This design was run with a modified .lib file in place of the original IHP SG13G2 PDK's. Gate delays, capacitances and power were changed (see the excerpt below), so these are not the results of the original IHP SG13G2. The PDK's .lef, .gds and wire RC files are unchanged.

<file path="src/rtl/pipe_seq_pkg.sv">
`default_nettype none
// ============================================================================
//  Module      : pipe_seq_pkg
//  Description : Shared types and constants for the staggered pipe-start
//                sequencer (state encoding, standard start intervals).
//  Revision    : 1.0 - initial release
// ============================================================================
package pipe_seq_pkg;

    // Sequencer states: armed, counting an interval, all channels started
    typedef enum logic [1:0] {
        S_FIRST = 2'd0,
        S_WAIT  = 2'd1,
        S_DONE  = 2'd2
    } seq_state_e;

    // Interval presets at a 148.5 MHz pixel clock
    localparam int PIPE_INTERVAL_1S = 148_500_000;
    localparam int PIPE_INTERVAL_2S = 297_000_000;

endpackage : pipe_seq_pkg
`default_nettype wire

</file>
<file path="src/rtl/pipe_start_seq_interval_timer.sv">
`default_nettype none
// ============================================================================
//  Module      : interval_timer
//  Description : Free-running interval counter for the pipe-start sequencer.
//                Counts enabled cycles 0..INTERVAL-1 and raises tick on the
//                enabled cycle that closes an interval, then wraps to 0.
//  Revision    : 1.0 - initial release
// ============================================================================
module interval_timer #(
    parameter int INTERVAL = 4,
    parameter int CNT_W    = 32
) (
    input  logic clk,
    input  logic rst,
    input  logic clr,
    input  logic en,
    output logic tick
);

    localparam logic [CNT_W-1:0] c_last = CNT_W'(INTERVAL - 1);

    logic [CNT_W-1:0] cnt_d;
    logic [CNT_W-1:0] cnt_q;

    assign tick = en && (cnt_q == c_last);

    // Next count: clear has priority, otherwise advance and wrap on tick
    always_comb begin
        cnt_d = cnt_q;
        if (clr) begin
            cnt_d = '0;
        end else if (en) begin
            cnt_d = tick ? '0 : cnt_q + 1'b1;
        end
    end

    // Counter register with synchronous reset
    always_ff @(posedge clk) begin
        if (rst) begin
            cnt_q <= '0;
        end else begin
            cnt_q <= cnt_d;
        end
    end

endmodule : interval_timer
`default_nettype wire

</file>
<file path="src/rtl/pipe_start_seq.sv">
`default_nettype none
// ============================================================================
//  Module      : pipe_start_seq
//  Description : Staggered-start sequencer for the pipe generators. Raises
//                NUM_CH sticky start flags INTERVAL enabled cycles apart,
//                with pause (en), restart, per-channel pulses and done.
//                Optional feature macro: PIPE_SEQ_PULSE_EN (start_pulse
//                registers built when defined, port tied low otherwise).
//  Revision    : 1.0 - initial release
// ============================================================================
module pipe_start_seq
    import pipe_seq_pkg::*;
#(
    parameter int NUM_CH   = 3,
    parameter int INTERVAL = PIPE_INTERVAL_1S,
    parameter int CNT_W    = 32
) (
    input  logic              clk,
    input  logic              rst,
    input  logic              en,
    input  logic              restart,
    output logic [NUM_CH-1:0] start,
    output logic [NUM_CH-1:0] start_pulse,
    output logic              done
);

    localparam int                IDX_W      = (NUM_CH > 1) ? $clog2(NUM_CH) : 1;
    localparam logic [IDX_W-1:0]  c_last_idx = IDX_W'(NUM_CH - 1);
    localparam logic [NUM_CH-1:0] c_one      = NUM_CH'(1);

    seq_state_e        state_d, state_q;
    logic [IDX_W-1:0]  idx_d, idx_q;
    logic [NUM_CH-1:0] start_d, start_q;
    logic              done_d, done_q;

    logic [IDX_W-1:0]  w_next_idx;
    logic              w_timer_en;
    logic              w_tick;

    // The timer only runs while an interval is pending; a restart takes
    // precedence over en and clears it in the same cycle.
    assign w_timer_en = en && !restart && (state_q == S_WAIT);
    assign w_next_idx = idx_q + 1'b1;

    interval_timer #(
        .INTERVAL (INTERVAL),
        .CNT_W    (CNT_W)
    ) u_interval_timer (
        .clk  (clk),
        .rst  (rst),
        .clr  (restart),
        .en   (w_timer_en),
        .tick (w_tick)
    );

    // Next-state and flag update: restart beats en; S_DONE holds everything
    always_comb begin
        state_d = state_q;
        idx_d   = idx_q;
        start_d = start_q;
        done_d  = done_q;
        if (restart) begin
            state_d = S_FIRST;
            idx_d   = '0;
            start_d = '0;
            done_d  = 1'b0;
        end else if (en) begin
            case (state_q)
                S_FIRST: begin
                    start_d = start_q | c_one;
                    idx_d   = '0;
                    if (NUM_CH == 1) begin
                        done_d  = 1'b1;
                        state_d = S_DONE;
                    end else begin
                        state_d = S_WAIT;
                    end
                end
                S_WAIT: begin
                    if (w_tick) begin
                        idx_d   = w_next_idx;
                        start_d = start_q | (c_one << w_next_idx);
                        if (w_next_idx == c_last_idx) begin
                            done_d  = 1'b1;
                            state_d = S_DONE;
                        end
                    end
                end
                S_DONE: begin
                    state_d = S_DONE;
                end
                default: begin
                    state_d = S_FIRST;
                end
            endcase
        end
    end

    // State, index and flag registers
    always_ff @(posedge clk) begin
        if (rst) begin
            state_q <= S_FIRST;
            idx_q   <= '0;
            start_q <= '0;
            done_q  <= 1'b0;
        end else begin
            state_q <= state_d;
            idx_q   <= idx_d;
            start_q <= start_d;
            done_q  <= done_d;
        end
    end

    assign start = start_q;
    assign done  = done_q;

`ifdef PIPE_SEQ_PULSE_EN
    logic [NUM_CH-1:0] pulse_d, pulse_q;

    // A pulse marks each flag's rising edge; it self-clears next cycle
    always_comb begin
        pulse_d = start_d & ~start_q;
    end

    // Pulse register, cleared by reset and never held by en
    always_ff @(posedge clk) begin
        if (rst) begin
            pulse_q <= '0;
        end else begin
            pulse_q <= pulse_d;
        end
    end

    assign start_pulse = pulse_q;
`else
    assign start_pulse = '0;
`endif

endmodule : pipe_start_seq
`default_nettype wire

</file>
<file path="config.mk">
export PLATFORM = ihp-sg13g2
export DESIGN_NAME = pipe_start_seq
export DESIGN_NICKNAME = d
export VERILOG_FILES = /design/src/rtl/pipe_seq_pkg.sv /design/src/rtl/pipe_start_seq_interval_timer.sv /design/src/rtl/pipe_start_seq.sv
export SDC_FILE = /design/constraint.sdc
export NUM_CORES = 1
export LEC_CHECK = 0
export BUFFER_PORTS_ARGS = -buffer_cell sg13g2_buf_2
export CAP_MARGIN = 20
export CORE_MARGIN = 20
export CORE_UTILIZATION = 60
export CTS_BUF_LIST = sg13g2_buf_4 sg13g2_buf_8 sg13g2_buf_16
export DETAILED_ROUTE_END_ITERATION = 8
export GPL_TIMING_DRIVEN = 0
export LIB_FILES = /design/modified/sg13g2_stdcell_typ_1p20V_25C.lib
export PLACE_DENSITY_LB_ADDON = 0.08
export SLEW_MARGIN = 20
export SYNTH_ARGS = -nofsm -noshare
export SYNTH_HDL_FRONTEND = slang
export SYNTH_SLANG_ARGS = --single-unit
</file>
<file path="constraint.sdc">
create_clock -name clk -period 5.01 [get_ports clk]
set_clock_uncertainty 0.15 [all_clocks]
set_input_delay 1.002 -clock clk [delete_from_list [all_inputs] [get_ports clk]]
set_output_delay 1.002 -clock clk [all_outputs]
set_load 0.03 [all_outputs]
</file>
<file path="ihp-sg13g2_excerpts/config.mk">
# Some lines of ihp-sg13g2/config.mk
# The design's config.mk overrides what is set with ?=.
export DONT_USE_CELLS += \
sg13g2_lgcp_1 \
sg13g2_sighold \
sg13g2_slgcp_1 \
sg13g2_dfrbp_2
export IO_PLACER_V ?= Metal2
export IO_PLACER_H ?= Metal3
export MIN_ROUTING_LAYER    ?= Metal2
export MAX_ROUTING_LAYER    ?= Metal5
</file>
<file path="ihp-sg13g2_excerpts/tech.lef">
# Some lines of ihp-sg13g2/lef/sg13g2_tech.lef
LAYER Metal1
  TYPE ROUTING ;
  DIRECTION HORIZONTAL ;
  PITCH 0.42 ;
  WIDTH 0.16 ;
END Metal1
LAYER Metal2
  TYPE ROUTING ;
  DIRECTION VERTICAL ;
  PITCH 0.48 ;
  WIDTH 0.20 ;
END Metal2
LAYER Metal3
  TYPE ROUTING ;
  DIRECTION HORIZONTAL ;
  PITCH 0.42 ;
  WIDTH 0.20 ;
END Metal3
LAYER Metal4
  TYPE ROUTING ;
  DIRECTION VERTICAL ;
  PITCH 0.48 ;
  WIDTH 0.20 ;
END Metal4
LAYER Metal5
  TYPE ROUTING ;
  DIRECTION HORIZONTAL ;
  PITCH 0.42 ;
  WIDTH 0.20 ;
END Metal5
# Some lines of ihp-sg13g2/lef/sg13g2_stdcell.lef
SITE CoreSite
  CLASS CORE ;
  SIZE 0.48 BY 3.78 ;
END CoreSite
</file>
<file path="ihp-sg13g2_excerpts/setRC.tcl">
# Some lines of ihp-sg13g2/setRC.tcl
# Resistance in kohm and capacitance in pF, per um of wire. Final timing uses extracted values instead.
set_layer_rc -layer Metal2 -resistance 2.53519E-03 -capacitance 1.69121E-04
set_layer_rc -layer Metal3 -resistance 1.54329E-03 -capacitance 1.82832E-04
set_layer_rc -layer Metal4 -resistance 6.31424E-04 -capacitance 1.66454E-04
set_layer_rc -layer Metal5 -resistance 6.84051E-04 -capacitance 8.57431E-05
set_wire_rc -signal -resistance 2.07259E-03 -capacitance 1.73072E-04
set_wire_rc -clock -resistance 2.48603E-03 -capacitance 1.44812E-04
</file>
<file path="ihp-sg13g2_excerpts/modified/cells.lib">
/* modified .lib (not the original values) */
/* Excerpt of the modified library that the flow read. It holds, for a selection of cell families,
   the type with the most total area after synthesis. Some cells of the worst setup path after
   synthesis are included. Delay tables are given for some arcs of that path, cut to the rows and
   columns near its slews and loads. The other tables are samples, cut to their first index points.
   Other cells, attributes and tables are omitted. */
/* /design/modified/sg13g2_stdcell_typ_1p20V_25C.lib (modified) */
library (sg13g2_stdcell_typ_1p20V_25C) {
  delay_model : table_lookup;
  capacitive_load_unit (1,pf);
  leakage_power_unit : "1pW";
  time_unit : "1ns";
  voltage_unit : "1V";
  nom_voltage : 1.2;
  power_lut_template (POWER_7x7ds1) {
    variable_1 : input_transition_time;
    variable_2 : total_output_net_capacitance;
  }
  lu_table_template (TIMING_DELAY_7x7ds1) {
    variable_1 : input_net_transition;
    variable_2 : total_output_net_capacitance;
  }
  power_lut_template (passive_POWER_7x1ds1) {
    variable_1 : input_transition_time;
  }
  cell (sg13g2_a21oi_1) {
    area : 9.072;
    cell_leakage_power : 132.793;
    pin (Y) {
      direction : "output";
      function : "!((A1*A2)+B1)";
      timing () {
        related_pin : "A2";
        timing_sense : negative_unate;
        timing_type : combinational;
        cell_rise (TIMING_DELAY_7x7ds1) {
          index_1 ("0.0186, 0.0966");
          index_2 ("0.001, 0.0234, 0.039");
          values ( \
            "0.0565939, 0.192045, 0.285102", \
            "0.0856182, 0.226226, 0.319429" \
          );
        }
      }
      internal_power () {
        related_pin : "B1";
        rise_power (POWER_7x7ds1) {
          index_1 ("0.0186, 0.0966, 0.174");
          index_2 ("0.001, 0.0234");
          values ( \
            "0.0014772, 0.00177194", \
            "0.00143805, 0.00160801", \
            "0.00153949, 0.00155758" \
          );
        }
      }
    }
    pin (A1) {
      direction : "input";
      capacitance : 0.00418935;
    }
    pin (A2) {
      direction : "input";
      capacitance : 0.00423879;
    }
    pin (B1) {
      direction : "input";
      capacitance : 0.00400082;
    }
  }
  cell (sg13g2_and2_1) {
    area : 9.072;
    cell_leakage_power : 207.791;
    pin (X) {
      direction : "output";
      function : "(A*B)";
      timing () {
        related_pin : "A";
        timing_sense : positive_unate;
        timing_type : combinational;
        cell_rise (TIMING_DELAY_7x7ds1) {
          index_1 ("0.0186, 0.0966");
          index_2 ("0.001, 0.0234, 0.039");
          values ( \
            "0.0623196, 0.126977, 0.168058", \
            "0.092578, 0.15815, 0.19916" \
          );
        }
      }
    }
    pin (A) {
      direction : "input";
      capacitance : 0.00353416;
    }
    pin (B) {
      direction : "input";
      capacitance : 0.00352521;
    }
  }
  cell (sg13g2_buf_4) {
    area : 14.5152;
    pin (X) {
      direction : "output";
      function : "A";
      timing () {
        related_pin : "A";
        timing_sense : positive_unate;
        timing_type : combinational;
        cell_fall (TIMING_DELAY_7x7ds1) {
          index_1 ("0.0966, 0.174, 0.3294");
          index_2 ("0.001, 0.0936");
          values ( \
            "0.10983, 0.181561", \
            "0.136978, 0.211003", \
            "0.175608, 0.254962" \
          );
        }
      }
    }
    pin (A) {
      direction : "input";
      capacitance : 0.00444258;
    }
  }
  cell (sg13g2_buf_8) {
    area : 23.5872;
    cell_leakage_power : 997.474;
    pin (X) {
      direction : "output";
      function : "A";
    }
    pin (A) {
      direction : "input";
      capacitance : 0.0102789;
    }
  }
  cell (sg13g2_dfrbpq_1) {
    area : 48.9888;
    cell_leakage_power : 893.403;
    pin (Q) {
      direction : "output";
      function : "IQ";
      timing () {
        related_pin : "CLK";
        timing_sense : non_unate;
        timing_type : rising_edge;
        cell_rise (TIMING_DELAY_7x7ds1) {
          index_1 ("0.0186, 0.0966");
          index_2 ("0.001, 0.0234");
          values ( \
            "0.167254, 0.237065", \
            "0.207455, 0.277881" \
          );
        }
      }
    }
    pin (CLK) {
      direction : "input";
      capacitance : 0.00271429;
      internal_power () {
        rise_power (passive_POWER_7x1ds1) {
          index_1 ("0.0186, 0.0966");
          values ( \
            "0.00817463, 0.00788877" \
          );
        }
      }
    }
    pin (D) {
      direction : "input";
      capacitance : 0.00139123;
    }
    pin (RESET_B) {
      direction : "input";
      capacitance : 0.00498493;
    }
    ff (IQ,IQN) {
      clear : "RESET_B'";
      clocked_on : "CLK";
      next_state : "D";
    }
  }
  cell (sg13g2_inv_1) {
    area : 5.4432;
    cell_leakage_power : 109.626;
    pin (Y) {
      direction : "output";
      function : "!(A)";
      timing () {
        related_pin : "A";
        timing_sense : negative_unate;
        timing_type : combinational;
        cell_rise (TIMING_DELAY_7x7ds1) {
          index_1 ("0.0186, 0.0966");
          index_2 ("0.001, 0.0234, 0.039");
          values ( \
            "0.0232381, 0.0959335, 0.144795", \
            "0.0450117, 0.143938, 0.194746" \
          );
        }
      }
    }
    pin (A) {
      direction : "input";
      capacitance : 0.00369901;
    }
  }
  cell (sg13g2_mux2_1) {
    area : 18.144;
    cell_leakage_power : 522.239;
    pin (X) {
      direction : "output";
      function : "(!S*A0)+(S*A1)";
      timing () {
        related_pin : "A0";
        timing_sense : positive_unate;
        timing_type : combinational;
        cell_rise (TIMING_DELAY_7x7ds1) {
          index_1 ("0.0186, 0.0966");
          index_2 ("0.001, 0.0234");
          values ( \
            "0.0583219, 0.110455", \
            "0.0845385, 0.136917" \
          );
        }
      }
    }
    pin (A0) {
      direction : "input";
      capacitance : 0.00305861;
    }
    pin (A1) {
      direction : "input";
      capacitance : 0.00317307;
    }
    pin (S) {
      direction : "input";
      capacitance : 0.00555534;
    }
  }
  cell (sg13g2_nand3_1) {
    area : 9.072;
    cell_leakage_power : 122.059;
    pin (Y) {
      direction : "output";
      function : "!(A*B*C)";
    }
    pin (A) {
      direction : "input";
      capacitance : 0.00408927;
    }
    pin (B) {
      direction : "input";
      capacitance : 0.00427348;
    }
    pin (C) {
      direction : "input";
      capacitance : 0.00423042;
    }
  }
  cell (sg13g2_nand4_1) {
    area : 10.8864;
    pin (Y) {
      direction : "output";
      function : "!(A*B*C*D)";
      timing () {
        related_pin : "C";
        timing_sense : negative_unate;
        timing_type : combinational;
        cell_fall (TIMING_DELAY_7x7ds1) {
          index_1 ("0.174, 0.3294, 0.6408");
          index_2 ("0.001, 0.0234");
          values ( \
            "0.14486, 0.369541", \
            "0.1761, 0.424789", \
            "0.218116, 0.518976" \
          );
        }
      }
    }
    pin (A) {
      direction : "input";
      capacitance : 0.00407686;
    }
    pin (B) {
      direction : "input";
      capacitance : 0.00427468;
    }
    pin (C) {
      direction : "input";
      capacitance : 0.00430128;
    }
    pin (D) {
      direction : "input";
      capacitance : 0.00425906;
    }
  }
  cell (sg13g2_nor2_1) {
    area : 7.2576;
    cell_leakage_power : 200.675;
    pin (Y) {
      direction : "output";
      function : "!(A+B)";
      timing () {
        related_pin : "B";
        timing_sense : negative_unate;
        timing_type : combinational;
        cell_rise (TIMING_DELAY_7x7ds1) {
          index_1 ("0.0186, 0.0966, 0.174");
          index_2 ("0.001, 0.0234");
          values ( \
            "0.0333171, 0.157811", \
            "0.0548192, 0.190997", \
            "0.0664337, 0.222262" \
          );
        }
      }
      internal_power () {
        related_pin : "B";
        rise_power (POWER_7x7ds1) {
          index_1 ("0.0186, 0.0966, 0.174");
          index_2 ("0.001, 0.0234, 0.039");
          values ( \
            "0.00154586, 0.001835, 0.00183673", \
            "0.00148813, 0.00165971, 0.00168429", \
            "0.00159477, 0.0016444, 0.00165758" \
          );
        }
      }
    }
    pin (A) {
      direction : "input";
      capacitance : 0.00413532;
    }
    pin (B) {
      direction : "input";
      capacitance : 0.00396992;
    }
  }
  cell (sg13g2_nor2b_1) {
    area : 9.072;
    pin (Y) {
      direction : "output";
      function : "!(A+!B_N)";
      timing () {
        related_pin : "B_N";
        timing_sense : positive_unate;
        timing_type : combinational;
        cell_rise (TIMING_DELAY_7x7ds1) {
          index_1 ("0.0186, 0.0966, 0.174");
          index_2 ("0.0234, 0.039");
          values ( \
            "0.191007, 0.275414", \
            "0.222766, 0.307433", \
            "0.243202, 0.327838" \
          );
        }
      }
    }
    pin (A) {
      direction : "input";
      capacitance : 0.00397593;
    }
    pin (B_N) {
      direction : "input";
      capacitance : 0.00308166;
    }
  }
  cell (sg13g2_o21ai_1) {
    area : 9.072;
    cell_leakage_power : 169.698;
    pin (Y) {
      direction : "output";
      function : "!((A1+A2)*B1)";
      timing () {
        related_pin : "A1";
        timing_sense : negative_unate;
        timing_type : combinational;
        cell_rise (TIMING_DELAY_7x7ds1) {
          index_1 ("0.0186, 0.0966");
          index_2 ("0.001, 0.0234");
          values ( \
            "0.0675099, 0.225863", \
            "0.0963018, 0.258592" \
          );
        }
      }
    }
    pin (A1) {
      direction : "input";
      capacitance : 0.00424815;
    }
    pin (A2) {
      direction : "input";
      capacitance : 0.00420916;
    }
    pin (B1) {
      direction : "input";
      capacitance : 0.00404413;
    }
  }
  cell (sg13g2_or3_1) {
    area : 12.7008;
    cell_leakage_power : 215.804;
    pin (X) {
      direction : "output";
      function : "(A+B+C)";
      timing () {
        related_pin : "C";
        timing_sense : positive_unate;
        timing_type : combinational;
        cell_fall (TIMING_DELAY_7x7ds1) {
          index_1 ("0.0186, 0.0966, 0.174");
          index_2 ("0.001, 0.0234");
          values ( \
            "0.121651, 0.202349", \
            "0.152609, 0.23401", \
            "0.177514, 0.260326" \
          );
        }
      }
    }
    pin (A) {
      direction : "input";
      capacitance : 0.00298336;
    }
    pin (B) {
      direction : "input";
      capacitance : 0.00290677;
    }
    pin (C) {
      direction : "input";
      capacitance : 0.00276354;
    }
  }
  cell (sg13g2_tiehi) {
    area : 7.2576;
    cell_leakage_power : 113.229;
    pin (L_HI) {
      direction : "output";
      function : "1";
    }
  }
  cell (sg13g2_xnor2_1) {
    area : 14.5152;
    cell_leakage_power : 278.517;
    pin (Y) {
      direction : "output";
      function : "!(A^B)";
      timing () {
        related_pin : "A";
        timing_sense : non_unate;
        timing_type : combinational;
        cell_rise (TIMING_DELAY_7x7ds1) {
          index_1 ("0.0186, 0.0966");
          index_2 ("0.001, 0.0234, 0.039");
          values ( \
            "0.0446048, 0.15286, 0.226605", \
            "0.067189, 0.179238, 0.253281" \
          );
        }
      }
    }
    pin (A) {
      direction : "input";
      capacitance : 0.0081516;
    }
    pin (B) {
      direction : "input";
      capacitance : 0.00737805;
    }
  }
}
</file>
The following results are with the modified .lib, not the original.
# Cells and area after synthesis, for the excerpt's cell types
# synth_cell_usage
cell,count,area_um2
dfrbpq_1,40,1959.6
a21oi_1,22,199.6
nor2_1,26,188.7
o21ai_1,20,181.4
nand3_1,15,136.1
nand4_1,12,130.6
or3_1,10,127.0
xnor2_1,8,116.1
and2_1,9,81.6
nor2b_1,6,54.4
buf_8,2,47.2
buf_4,3,43.5
inv_1,6,32.7
mux2_1,1,18.1
tiehi,1,7.3
other types (19),65,716.7
total,246,4040.6

# Cell delays on the worst setup path before layout
# Ideal clock, no wire load.
# synth_launch
path_type,input to register
port_arrival_ns,1.0020
# synth_path_arcs
cell,arc,edges,input_slew_ns,output_load_pF,cell_delay_ns
nor2_1,B to Y,fall to rise,0.0000,0.0112,0.0838
nor2b_1,B_N to Y,rise to rise,0.1056,0.0334,0.2797
nand4_1,C to Y,rise to fall,0.2733,0.0071,0.2304
buf_4,A to X,fall to fall,0.1604,0.0380,0.1616
or3_1,C to X,fall to fall,0.0526,0.0042,0.1466
a21oi_1,A2 to Y,fall to rise,0.0414,0.0014,0.0674
# synth_capture
t_arrival_ns,1.9715
required_ns,4.7216
path_slack_ns,2.7501

The following results are with the modified .lib, not the original.
==> results_dict.tcl <==
set metrics [dict create \
    status "complete, no violations" \
    fin_crit_ps 2550 \
    cts_setup_buffers 0 \
    swShare_pct 18.8 \
    drv_slew 0 \
    core.rowCount 21 \
    critPathKind "input pin to flop" \
    antenna_left 0 \
    post-route-period-util_pct 50.9 \
    cts_hold_buf 0 \
    grt_pass1_wl_um 10600 \
    syn_avg_cell_area_um2 16.4 \
    viasPerCell 5.79 \
    cts_tree "built" \
    design.core.area_um2 6480 \
    cp_max_fo 8 \
    cp.depth 10 \
    hold_viol 0 \
    crit_buf_inv 5 \
    num_vias 1800 \
    peakVddDrop_uv 826 \
    routed_wl_um 6390 \
    cap_viol_max_count 0 \
    firstDrtPassIters 4 \
    drive_gt1_share_pct 8.68 \
    cts_made_buffers 9 \
    antenna_cells 0 \
    r2r_slack_ps 2820 \
    htree_num_levels 3 \
    p_comb_share_pct 3.5 \
    area_growth_pct 13.6 \
    mostFrequentLayoutCells "dfrbpq_1 (40), tiehi (40), nor2_1 (26)" \
    fanout_violations 0 \
    synthesis.area_um2 4040 \
    cts-root-buf "buf_4" \
    sequentialPowerShare_pct 73.0 \
    ys_warn_count 1 \
    critPathTopFamily "buffers and inverters" \
    dpl.hpwl_um 4920 \
    yosysSeqAreaShare_pct 48.5 \
    cts-resized-gates 0 \
    fp.dieH_um 122 \
    gp_congestion 0.463 \
    tap_cells 0 \
    synth_flop_cell "dfrbpq_1" \
    final_util_pct 70.9 \
    ys_types 34 \
    crit_start "en" \
    antenna_found_initial 0 \
    p_int_uw 356 \
    worstHoldPathType "flop to flop" \
    arrival_ps 2530 \
    slew_headroom_pct 78.9 \
    clk_latency_ps 260 \
    critical-path-max-stage-delay_ps 250 \
    switchingPower_uw 82.2 \
    powerDensity_nw_per_um2 95.4 \
    worstSetupEndpointType "flop" \
    die_w_um 122 \
    final.fill_count 327 \
    grt_usage_pct 6.45 \
    clk_pin_slew_ps 40 \
    drc 0 \
    grt_setup_unrepaired "false" \
    grt_pass1_vias 1865 \
    port_buffers 7 \
    worstMarginPinSlew_ps 530 \
    path_cells "buf_2 -> nand2_1 -> nand2b_2 -> buf_1 -> or4_1 -> buf_4 -> buf_8 -> buf_1 -> o21ai_1 -> a21oi_1" \
    io_pins 11 \
    fmax_mhz 392 \
    clockBufferDepth 2 \
    setup_tns_ps 0 \
    synthCells 246 \
    clock_power_share_pct 23.5 \
    ff2ff_path_depth 7 \
    synth_seq_cells 40 \
    endpoint "u_interval_timer.cnt_q[23]" \
    reg2reg_to "start[0]" \
    reg2reg_from "u_interval_timer.cnt_q[1]" \
    worstPathRequired_ps 4990 \
    clock-sinks 40 \
    initial_core_util_pct 62.4 \
    grt_max_degree 9 \
    dr.first_iter.drc_count 68 \
    fp.dieArea_um2 14900 \
    setup-violations-final 0 \
    start_kind "input pin" \
    nets 317 \
    crit_slowest_cell "or4_1" \
    wire_per_inst_um 20.5 \
    crit_top_cell "buf_1" \
    grt_overflow 0 \
    leakagePower_uw 0.243 \
]
[worst min path at each step]
| stage | start | end | slack [ps] | depth (start not counted) |
|---|---|---|---|---|
| global placement | start[1] | start[1] | 150 | 2 |
| finish | start[1] | start[1] | 170 | 2 |
| CTS | start[1] | start[1] | 170 | 2 |
| floorplan | u_interval_timer.cnt_q[27] | u_interval_timer.cnt_q[27] | 170 | 2 |
| global route | start[1] | start[1] | 190 | 2 |
| detailed placement | start[1] | start[1] | 160 | 2 |
[routing by layer]
layer	vias up	GRT usage [%]	wire (um)
Metal5	-	0	0
Metal4	0	0	112
Metal3	26	9.55	2650
Metal2	783	17.2	3630
Metal1	991	-	-
[synth_stat cells (all sizes together) (2+ instances only)]
cell / number / area [um2]
nor3: 4 / 43.5
or3: 12 / 156
nand3b: 5 / 63.5
xnor2: 8 / 116
a21oi: 22 / 200
nor2b: 6 / 54.4
nand3: 15 / 136
nand4: 12 / 131
dfrbpq: 40 / 1960
and4: 3 / 43.5
xor2: 6 / 87.1
inv: 6 / 32.7
nand2: 12 / 87.1
a221oi: 2 / 29.0
and3: 4 / 50.8
o21ai: 20 / 181
nor4: 8 / 98.0
nor2: 26 / 189
nand2b: 7 / 74.4
a21o: 2 / 25.4
buf: 11 / 134
and2: 9 / 81.6
[worst register-to-register path: stages (launching register included)]
cell	delay (ps)
dfrbpq_1	280
nand4_1	350
or3_2	320
nor4_2	250
buf_8	160
buf_1	220
nand4_1	210
a21oi_1	110
[flip-flops by register name, indices dropped and copies added (netlist names)]
name and flops:
u_interval_timer.cnt_q 32, start 3, state_q 2, done 1, idx_q 2
[power by group through the flow]
stage	clock, uW	combinational (uW)	sequential (uW)
after floorplan	0	10.4	324
after global placement	0	13.7	324
after detailed placement	0	14.5	324
after CTS	107	14.6	320
after global routing	119	17.1	319
final	103	15.3	320
[stage by stage]
| step | hold WS, ps | instances | cell area, um2 | total power [uW] | worst slack [ps] |
|---|---|---|---|---|---|
| CTS | 170 | 311 | 4590 | 442 | 2480 |
| global route | 188 | 311 | 4590 | 456 | 2360 |
| finish | 169 | 311 | 4590 | 438 | 2460 |
| global placement | 149 | 294 | 4400 | 338 | 2440 |
| floorplan | 168 | 287 | 4340 | 335 | 2750 |
| detailed placement | 156 | 302 | 4460 | 339 | 2210 |
[cell families (layout without fill, tap and decap cells)]
group,after synthesis,in the layout,share of synthesized area [%]
xor+xnor,14,14,5.03
other cells,2,43,0.359
simple gates,125,125,30.5
flops,40,40,48.5
compound gates,47,47,11.0
mux,1,1,0.449
buf+inv,17,41,4.13
[final cells by class]
cell class | instances | area, um2 | area share (%)
timing repair buffer | 15 | 122 | 2.65
buffer | 11 | 134 | 2.92
clock buffer | 9 | 131 | 2.85
inverter | 6 | 32.7 | 0.711
sequential | 40 | 1960 | 42.7
tie | 43 | 312 | 6.80
multi-input combinational | 187 | 1900 | 41.4
Power figures use the tool's default switching activity.
